===== config.mk =====
export PLATFORM = asap7
export DESIGN_NAME = data_memory_arbiter
export DESIGN_NICKNAME = d
export VERILOG_FILES = /design/src/rtl/data_memory_arbiter.sv
export SDC_FILE = /design/constraint.sdc
export NUM_CORES = 1
export LEC_CHECK = 0
export BUFFER_PORTS_ARGS = -buffer_cell BUFx2_ASAP7_75t_R
export CAP_MARGIN = 40
export CELL_PAD_IN_SITES_DETAIL_PLACEMENT = 1
export CELL_PAD_IN_SITES_GLOBAL_PLACEMENT = 1
export CORE_MARGIN = 3
export CORE_UTILIZATION = 41
export CORNER = BC
export DETAILED_ROUTE_END_ITERATION = 8
export HOLD_SLACK_MARGIN = 12.0
export PLACE_DENSITY = 0.86
export SETUP_SLACK_MARGIN = 5.0
export SLEW_MARGIN = 30
export SYNTH_ARGS = -nofsm -noshare
export SYNTH_HDL_FRONTEND = slang
export SYNTH_SLANG_ARGS = --single-unit

===== constraint.sdc =====
# times in ps, capacitances in fF
create_clock -name clk -period 255 [get_ports clk]
set_clock_uncertainty 15 [all_clocks]
set_input_delay 38.25 -clock clk [delete_from_list [all_inputs] [get_ports clk]]
set_output_delay 38.25 -clock clk [all_outputs]
set_load 1 [all_outputs]

===== src/rtl/data_memory_arbiter.sv =====
// Arbitrates the single-port data memory between the CPU and the host loader.
// Each access runs IDLE -> ISSUE -> CAPTURE -> ACK; a starvation counter bounds host wait.
module data_memory_arbiter #(
  parameter int unsigned ADDR_W          = 10,
  parameter int unsigned DATA_W          = 8,
  parameter int unsigned HOST_STARVE_MAX = 4
) (
  input  logic              clk,
  input  logic              reset,
  input  logic              cpu_req,
  input  logic              cpu_we,
  input  logic [ADDR_W-1:0] cpu_addr,
  input  logic [DATA_W-1:0] cpu_wdata,
  output logic [DATA_W-1:0] cpu_rdata,
  output logic              cpu_ack,
  output logic              cpu_stall,
  input  logic              host_req,
  input  logic              host_we,
  input  logic [ADDR_W-1:0] host_addr,
  input  logic [DATA_W-1:0] host_wdata,
  output logic [DATA_W-1:0] host_rdata,
  output logic              host_ack,
  output logic [ADDR_W-1:0] mem_addr,
  output logic [DATA_W-1:0] mem_wdata,
  output logic              mem_we,
  output logic              mem_re,
  input  logic [DATA_W-1:0] mem_rdata,
  output logic              busy,
  output logic              grant_host
);

  localparam int unsigned CNT_W = 4;
  localparam logic [CNT_W-1:0] STARVE_LIMIT = CNT_W'(HOST_STARVE_MAX);

  typedef enum logic [1:0] {
    IDLE    = 2'd0,
    ISSUE   = 2'd1,
    CAPTURE = 2'd2,
    ACK     = 2'd3
  } state_t;

  state_t            state, state_nxt;
  logic              lat_we, lat_we_nxt;
  logic [CNT_W-1:0]  starve_cnt, starve_nxt;
  logic [ADDR_W-1:0] addr_nxt;
  logic [DATA_W-1:0] wdata_nxt;
  logic [DATA_W-1:0] cpu_rdata_nxt, host_rdata_nxt;
  logic              cpu_ack_nxt, host_ack_nxt;
  logic              busy_nxt, grant_nxt;
  logic              host_win;

  // State and registered outputs; reset abandons any transaction in flight.
  always_ff @(posedge clk) begin
    if (reset) begin
      state      <= IDLE;
      lat_we     <= 1'b0;
      starve_cnt <= '0;
      mem_addr   <= '0;
      mem_wdata  <= '0;
      cpu_rdata  <= '0;
      host_rdata <= '0;
      cpu_ack    <= 1'b0;
      host_ack   <= 1'b0;
      busy       <= 1'b0;
      grant_host <= 1'b0;
    end else begin
      state      <= state_nxt;
      lat_we     <= lat_we_nxt;
      starve_cnt <= starve_nxt;
      mem_addr   <= addr_nxt;
      mem_wdata  <= wdata_nxt;
      cpu_rdata  <= cpu_rdata_nxt;
      host_rdata <= host_rdata_nxt;
      cpu_ack    <= cpu_ack_nxt;
      host_ack   <= host_ack_nxt;
      busy       <= busy_nxt;
      grant_host <= grant_nxt;
    end
  end

  // Next-state, arbitration and output computation.
  always_comb begin
    state_nxt      = state;
    lat_we_nxt     = lat_we;
    starve_nxt     = starve_cnt;
    addr_nxt       = mem_addr;
    wdata_nxt      = mem_wdata;
    cpu_rdata_nxt  = cpu_rdata;
    host_rdata_nxt = host_rdata;
    cpu_ack_nxt    = 1'b0;
    host_ack_nxt   = 1'b0;
    busy_nxt       = 1'b0;
    grant_nxt      = grant_host;
    host_win       = 1'b0;

    case (state)
      IDLE: begin
        if (cpu_req || host_req) begin
          host_win   = host_req && (!cpu_req || (starve_cnt == STARVE_LIMIT));
          grant_nxt  = host_win;
          lat_we_nxt = host_win ? host_we    : cpu_we;
          addr_nxt   = host_win ? host_addr  : cpu_addr;
          wdata_nxt  = host_win ? host_wdata : cpu_wdata;
          // Count CPU wins only while the host is actually waiting.
          if (host_win || !host_req) begin
            starve_nxt = '0;
          end else if (starve_cnt < STARVE_LIMIT) begin
            starve_nxt = starve_cnt + CNT_W'(1);
          end
          busy_nxt  = 1'b1;
          state_nxt = ISSUE;
        end
      end
      ISSUE: begin
        busy_nxt  = 1'b1;
        state_nxt = CAPTURE;
      end
      CAPTURE: begin
        if (!lat_we) begin
          if (grant_host) host_rdata_nxt = mem_rdata;
          else            cpu_rdata_nxt  = mem_rdata;
        end
        cpu_ack_nxt  = !grant_host;
        host_ack_nxt = grant_host;
        busy_nxt     = 1'b1;
        state_nxt    = ACK;
      end
      ACK: begin
        grant_nxt = 1'b0;
        state_nxt = IDLE;
      end
      default: state_nxt = IDLE;
    endcase
  end

  // Strobes are gated by reset so a reset during ISSUE commits nothing.
  assign mem_we    = (state == ISSUE) &&  lat_we && !reset;
  assign mem_re    = (state == ISSUE) && !lat_we && !reset;
  assign cpu_stall = cpu_req && !cpu_ack;

endmodule


# After elaboration in Yosys (flattened, before gate mapping)
# Index checks and enable logic that the tools add are counted.
# W data, S select, Z words.
[word_totals]
register_bits = 45
out_inout_bits = 41
[op_classes]
n_reduce_logical = 25
muxes = 11
magnitude_cmp = 1
eq_ne = 5
n_bitwise = 3
add_sub_neg = 1
[ops]
columns = ["cell", "count"]
rows = [
  ["$mux W10", 1],
  ["$reduce_and A3 Y1", 3],
  ["$mux W4", 2],
  ["$mux W8", 1],
  ["$pmux W2 S4", 1],
  ["$logic_and A1 B1 Y1", 6],
  ["$logic_not A1 Y1", 6],
  ["$add A4 B1 Y4 const B", 1],
  ["$eq A2 B2 Y1 const B", 2],
  ["$eq A4 B3 Y1 const B", 1],
  ["$lt A4 B3 Y1 const B", 1],
  ["$pmux W1 S2", 2],
  ["$reduce_and A2 Y1", 2],
  ["$reduce_bool A2 Y1", 2],
  ["$reduce_or A2 Y1", 2],
  ["$logic_or A1 B1 Y1", 3],
  ["$mux W1", 3],
  ["$not A1 Y1", 3],
  ["$eq A2 B1 Y1 const B", 1],
  ["$logic_not A2 Y1", 1],
  ["$mux W2", 1],
  ["$ne A2 B2 Y1 const B", 1],
]

# Longest topological paths before layout
# Gate-level depths: netlist of the first run.
[logic_depth]
ltp_word = 6
depth_mapped = 7

# Worst setup path after synthesis of the first run
# No wires, ideal clock.
[synth_path]
path_kind = "reg2reg"
from = "reg state[0]"
to = "reg host_rdata[7]"
n_path_buf = 3
slack_ps = 72.7
synth_period_minus_slack_ps = 182.3
stages_incl_launch_ff = 8
arrival_time_ps = 152.1
setup_time_ps = 15.2
cell_sequence = "DFFHQNx1 -> BUFx6f -> INVx3 -> OR4x1 -> BUFx3 -> BUFx3 -> NAND2x1 -> OA211x2"
[synth_between]
elab_chain_cells = 2
[synth_rtl]
columns = ["element", "line", "text"]
rows = [
  ["start: declaration", "42", "state_t state, state_nxt;"],
  ["start signal: assignment", "67", "state <= state_nxt;"],
  ["$eq A2 B2 Y1", "96", "case (state)"],
  ["$reduce_and A3 Y1 (no line)", "-", ""],
  ["end signal: assignment", "73", "host_rdata <= host_rdata_nxt;"],
  ["end: declaration", "21", "output logic [DATA_W-1:0] host_rdata,"],
]
# Every way passes these cells.
# A chain may end at the register's enable or synchronous reset.

# Final worst setup path of the first run
[layout_path]
from = "reg state[1]"
to = "out mem_we"
[layout_between]
elab_chain_cells = 3
[layout_rtl]
columns = ["element", "line", "text"]
rows = [
  ["$eq A2 B1 Y1", "137", "assign mem_we = (state == ISSUE) && lat_we && !reset;"],
  ["$logic_and A1 B1 Y1 (2 in a row)", "137", ""],
  ["end: declaration", "25", "output logic mem_we,"],
]
# Every way passes these cells.

==> flow_summary_export.csv, run 1 <==
group,metric,value,unit
finish,n_antenna_cell,0,
floorplanning,fp.dieW,14.7,um
grt,grt_pass1_vias,2793,
clock_network,cts_tree,"done",
floorplanning,core_area,72.8,sq um
clock_network,clock_sinks,45,
logic_synthesis,syn_avg_cell_area,0.127,sq um
floorplanning,die-area,217,sq um
drt,wl_m4,192,um
floorplanning,std_cell_rows,31,
finish,nets,430,
sta,report.final.slew_viol_count,0,
clock_network,max-clock-path-buffers,2,
logic_synthesis,seq_area_frac_synth,0.420,
worst_setup_path,end_kind,"output port",
logic_synthesis,ys_warn_count,1,
power_and_ir_drop,irDropWorstVdd,3240,uV
clock_network,clk_latency,42,ps
logic_synthesis,ys_seq_elements,45,
logic_synthesis,synth-main-ff-cell,"DFFHQNx1",
finish,syn_to_final_growth,35.9,%
worst_setup_path,path_common_cell,"INVx1",
finish,fill_cells,606,
finish,stdcell_area,42.4,sq um
logic_synthesis,synth_top_area_share,0.420,
sta,post-route-min-period,224,ps
logic_synthesis,yosys.cell_types.count,29,
job,maxCapViolations,0,
finish,drive_above_1_share,0.593,
place,hpwlAfterDp,726,um
worst_setup_path,slowest_stage,"DFFHQNx1",
drt,drt_iter0_drc,84,
floorplanning,start_util,0.429,
logic_synthesis,synth_most_common_cell,"INVx1",
logic_synthesis,synth_area,31.2,sq um
logic_synthesis,synthTopCellsByArea,"DFFHQNx1, OA211x2, OA21x2",
floorplanning,dieHeight,14.7,um
worst_setup_path,critPathMaxFanout,9,
sta,slew_headroom,0.686,
worst_setup_path,start_kind,"flip-flop",
logic_synthesis,synthTopCellsByCount,"INVx1, DFFHQNx1, OA211x2",
clock_network,cts.htree.levels,2,
clock_network,post-cts-setup-buffers,0,
grt,grt_max_degree,24,
sta,setup_viol,0,
drt,dr.pass1.iters,2,
status,status,"completed",
drt,wl_m3,447,um
place,gp_congestion,0.523,
sta,tightestPinTransition,100,ps
logic_synthesis,netlist_instances,245,
sta,finalSetupTns,0,ps
min_path,hp-class,"in -> reg",
drt,remaining_drc_errors,0,
drt,wl_per_cell,2.31,um
drt,ant_nets,0,
worst_setup_path,path_class,"reg -> out",
place,placed_area,37.6,sq um
power_and_ir_drop,powerDensity,15300,nW/um^2
clock_network,cts_root_buffer,"BUFx2",
grt,track_usage,0.0568,
drt,num_vias,2735,
worst_setup_path,slowest_delay,63,ps
drt,m2_length,327,um
sta,rsz0062_at_grt,"false",
drt,viasPerCell,6.17,
logic_synthesis,synth_nets,295,
worst_setup_path,crit_family,"flip-flops",
logic_synthesis,synth_top_cell_by_area,"DFFHQNx1",
worst_setup_path,crit_buf_inv,3,
clock_network,cts_resized,0,
logic_synthesis,synthArstFlopShare,0,
floorplanning,num_io_pins,91,
power_and_ir_drop,power.leakage,25.2,nW
worst_setup_path,worstPathCellList,"INVx1 > OR4x1 > INVx1 > BUFx2",
grt,overflow,0,
place,place_ws,48.1,ps
grt,grt_first_pass_wirelength,1540,um
place,numPortBuffers,90,
worst_setup_path,crit_arrival,171,ps
clock_network,cts_made_buffers,5,
drt,wl,1020,um
sta,setup_ws,30.9,ps
sta,fin_crit_sh,0.879,
clock_network,clk_pin_slew,29,ps
sta,hold_violations,0,
sta,max_freq,4460,MHz
worst_setup_path,cp.required,202,ps
## cells by family (layout without fill, tap and decap cells)
| logic type | count (synthesis) | after routing | synth area share |
|---|---|---|---|
| AO/OA/AOI/OAI | 67 | 67 | 0.239 |
| AND/OR/NAND/NOR | 63 | 63 | 0.195 |
| buffers and inverters | 69 | 205 | 0.141 |
| flip-flops | 45 | 45 | 0.420 |
| XOR/XNOR | 1 | 1 | 0.00514 |
## per-stage QoR
step	hold slack, ps	utilization	std cells	total power, mW
finish	13.6	0.583	443	0.647
global route	12.4	0.583	443	0.666
CTS	12.1	0.583	443	0.647
detailed placement	29.4	0.517	379	0.486
global placement	29.5	0.517	379	0.485
floorplan	26.9	-	245	0.444
## sequential cells by signal, indices dropped and copies added, names as in the netlist
name and count:
starve_cnt 4, cpu_rdata 8, mem_addr 10, host_ack 1, lat_we 1, grant_host 1
mem_wdata 8, cpu_ack 1, host_rdata 8, busy 1, state 2
## placed cells by master, fill, tap and decap left out, types with 3 or more instances in the layout
| cell | synthesis | final |
|---|---|---|
| AND2x2 | 3 | 3 |
| OR4x1 | 7 | 7 |
| AND4x1 | 3 | 3 |
| BUFx2 | 6 | 151 |
| OR3x1 | 21 | 21 |
| DFFHQNx1 | 45 | 45 |
| INVx3 | 1 | 3 |
| NAND2x1 | 21 | 21 |
| INVx1 | 46 | 46 |
| OA21x2 | 24 | 24 |
| AO21x1 | 3 | 3 |
| OA211x2 | 35 | 35 |
| BUFx3 | 7 | 3 |
## where the power goes
part | switching [mW] | internal (mW) | leakage (nW)
clock | 0.0929 | 0.0582 | 0.544
combinational | 0.0778 | 0.104 | 17.3
sequential | 0.0144 | 0.300 | 7.30
## final cells by class
type	instances	area, sq um	area share
multi-input cells	131	13.7	0.323
flip-flops and latches	45	13.1	0.309
repair buffers	149	10.9	0.257
inverters	48	2.14	0.0505
well taps	62	1.81	0.0426
clock buffers	6	0.598	0.0141
clock inverters	2	0.146	0.00344
## what timing repair did
action                                  CTS  global route
hold buffers                             56             0
hold endpoints to repair                 41             0
endpoints found under the setup margin    0             0
## per-layer routing
metal | global-route usage | part of all wire | up-vias
M1 | - | - | 1090
M2 | 0.0971 | 0.32 | 1407
M3 | 0.108 | 0.44 | 198
M4 | 0.0553 | 0.19 | 40
M5 | 0.0202 | 0.053 | 0
M6 | 0 | 0 | 0
M7 | 0 | 0 | -
## final timing paths
kind,start,to,slack (ps),depth (start not counted)
setup / recovery,state[1],mem_we,31,4
hold / removal,host_we,lat_we,14,3
setup reg to reg,state[0],cpu_rdata[3],45,4
hold reg to reg,grant_host,cpu_ack,32,1
## tightest hold or removal path, cell delays in order
cell     delay, ps
BUFx2           11
BUFx2           12
OA211x2         21
Note: power is estimated with default switching activity, not from simulation.
==> run 2: changes to the inputs <==
CELL_PAD_IN_SITES_DETAIL_PLACEMENT = unset   (was 1)
CELL_PAD_IN_SITES_GLOBAL_PLACEMENT = unset   (was 1)
CORE_UTILIZATION = 45   (was 41)
CTS_CLUSTER_SIZE = 14   (was unset)
PLACE_DENSITY = 0.74   (was 0.86)
==> run 2 against run 1 <==
Against the previous run:
- cell area increased by 0.48%
- critical path depth is the same
- combinational power barely moved
- via count is essentially flat
- clock power rose by 17%
- global-route usage fell by 0.50 points
- sequential power hardly changed
- first-iteration DRC count shrank 50%
- sequential cell count stayed put
- setup slack better by 0.55 ps
- sequential share of layout area decreased by 0.15 points
- non-clock buffer count increased by 1
- largest power group unchanged
==> flow_summary_export.csv, run 2 (synthesis results as in run 1) <==
group,metric,value,unit
clock_network,clk_latency,40,ps
drt,num_vias,2734,
place,gp_congestion,0.516,
sta,fin_crit_sh,0.876,
place,dp.cells,374,
sta,slew_headroom,0.696,
worst_setup_path,slowest_stage,"DFFHQNx1",
power_and_ir_drop,irDropWorstVdd,5330,uV
drt,ant_nets,0,
worst_setup_path,r2r_start,"state[0]",
worst_setup_path,slowest_delay,63,ps
drt,dr.pass1.iters,4,
drt,viasPerCell,6.21,
clock_network,clk_pin_slew,31,ps
finish,regMostFlops,"mem_addr",
sta,finalSetupTns,0,ps
power_and_ir_drop,power.leakage,25.5,nW
finish,largest_register_ffs,10,
grt,grt_first_pass_wirelength,1370,um
grt,grt_pass1_vias,2543,
min_path,min_from,"cpu_req",
worst_setup_path,worstPathCellList,"INVx1 > OR4x1 > INVx1 > BUFx2",
min_path,hold_depth,3,
floorplanning,core_area,64.7,sq um
finish,layout_common_cells,"BUFx2, INVx1, DFFHQNx1",
power_and_ir_drop,powerDensity,15700,nW/um^2
worst_setup_path,start_kind,"flip-flop",
floorplanning,std_cell_rows,29,
sta,setup_viol,0,
finish,nets,431,
min_path,hold_end,"grant_host",
sta,rsz0062_at_grt,"false",
worst_setup_path,timing.rr.end,"host_rdata[1]",
clock_network,cts_tree,"done",
job,maxCapViolations,0,
clock_network,cts_root_buffer,"BUFx2",
finish,syn_to_final_growth,36.6,%
floorplanning,fp.dieW,14.3,um
status,status,"completed",
clock_network,max-clock-path-buffers,2,
floorplanning,die-area,205,sq um
sta,post-route-min-period,224,ps
worst_setup_path,reg2reg_slack,50,ps
finish,final_common_cell,"BUFx2",
finish,fill_cells,346,
clock_network,cts_made_buffers,5,
sta,tightestPinTransition,97.4,ps
floorplanning,dieHeight,14.3,um
worst_setup_path,path_class,"reg -> out",
worst_setup_path,end_kind,"output port",
drt,wl,915,um
worst_setup_path,path_common_cell,"INVx1",
sta,report.final.slew_viol_count,0,
clock_network,clock_sinks,45,
place,hpwlAfterDp,666,um
min_path,hp-class,"in -> reg",
worst_setup_path,critPathMaxFanout,9,
worst_setup_path,crit_path_start,"state[1]",
sta,max_freq,4470,MHz
sta,hold_violations,0,
floorplanning,start_util,0.483,
worst_setup_path,reg2regPathDepth,4,
worst_setup_path,crit_arrival,170,ps
finish,final_cells,440,
place,numPortBuffers,90,
clock_network,cts_resized,0,
floorplanning,num_io_pins,91,
worst_setup_path,cp.required,202,ps
grt,overflow,0,
finish,n_antenna_cell,0,
grt,track_usage,0.0518,
drt,wl_per_cell,2.08,um
grt,grt_max_degree,31,
drt,drt_iter0_drc,42,
clock_network,cts.htree.levels,2,
finish,drive_above_1_share,0.594,
drt,remaining_drc_errors,0,
run 2: cell type report:
type                       instances  area (sq um)  share of cell area
tap                               58          1.69              0.0397
multi-input combinational        131          13.7               0.321
sequential                        45          13.1               0.308
clock buffer                       8         0.948              0.0222
inverter                          48          2.14              0.0503
timing repair buffer             150          11.0               0.259
run 2: per-stage QoR:
| stage | hold slack (ps) | setup WS, ps | util | cell area (sq um) | power (mW) |
|---|---|---|---|---|---|
| final | 15.0 | 31.5 | 0.659 | 42.6 | 0.670 |
| after global routing | 14.0 | 24.2 | 0.659 | 42.6 | 0.690 |
| after CTS | 12.0 | 31.1 | 0.650 | 42.0 | 0.670 |
| after detailed placement | 31.4 | 49.3 | 0.579 | 37.5 | 0.485 |
| after global placement | 30.0 | 49.8 | 0.579 | 37.5 | 0.484 |
| after floorplan | 26.9 | 72.7 | - | 31.2 | 0.444 |
run 2: power by group:
part / switching [mW] / internal, mW / total, mW
clock network: 0.0872 / 0.0887 / 0.176
registers: 0.0144 / 0.300 / 0.315
logic: 0.0751 / 0.104 / 0.179
total: 0.177 / 0.493 / 0.670
run 2: worst max-delay path, delay by kind of cell, from the launching register on:
kind	cells	cell delay [ps]
buffers and inverters	3	38
DFF	1	63
and+or+nand+nor	1	28
run 2: worst max path at each step:
| stage | endpoint |
|---|---|
| after floorplan | host_rdata[7] |
| after global placement | host_rdata[5] |
| after detailed placement | host_rdata[6] |
| after CTS | mem_we |
| after global routing | mem_we |
| final | mem_we |
run 2: per-layer routing:
layer	wire (um)	track usage	up-vias
M1	-	-	1092
M3	355	0.0843	200
M2	338	0.106	1383
M5	89	0.0312	2
M6	0	0	0
M4	131	0.0364	57
M7	0	0	-
run 2: what timing repair did:
action | in CTS | in global routing
hold endpoints to repair | 41 | 12
hold buffers | 50 | 8
setup buffers | 0 | 0
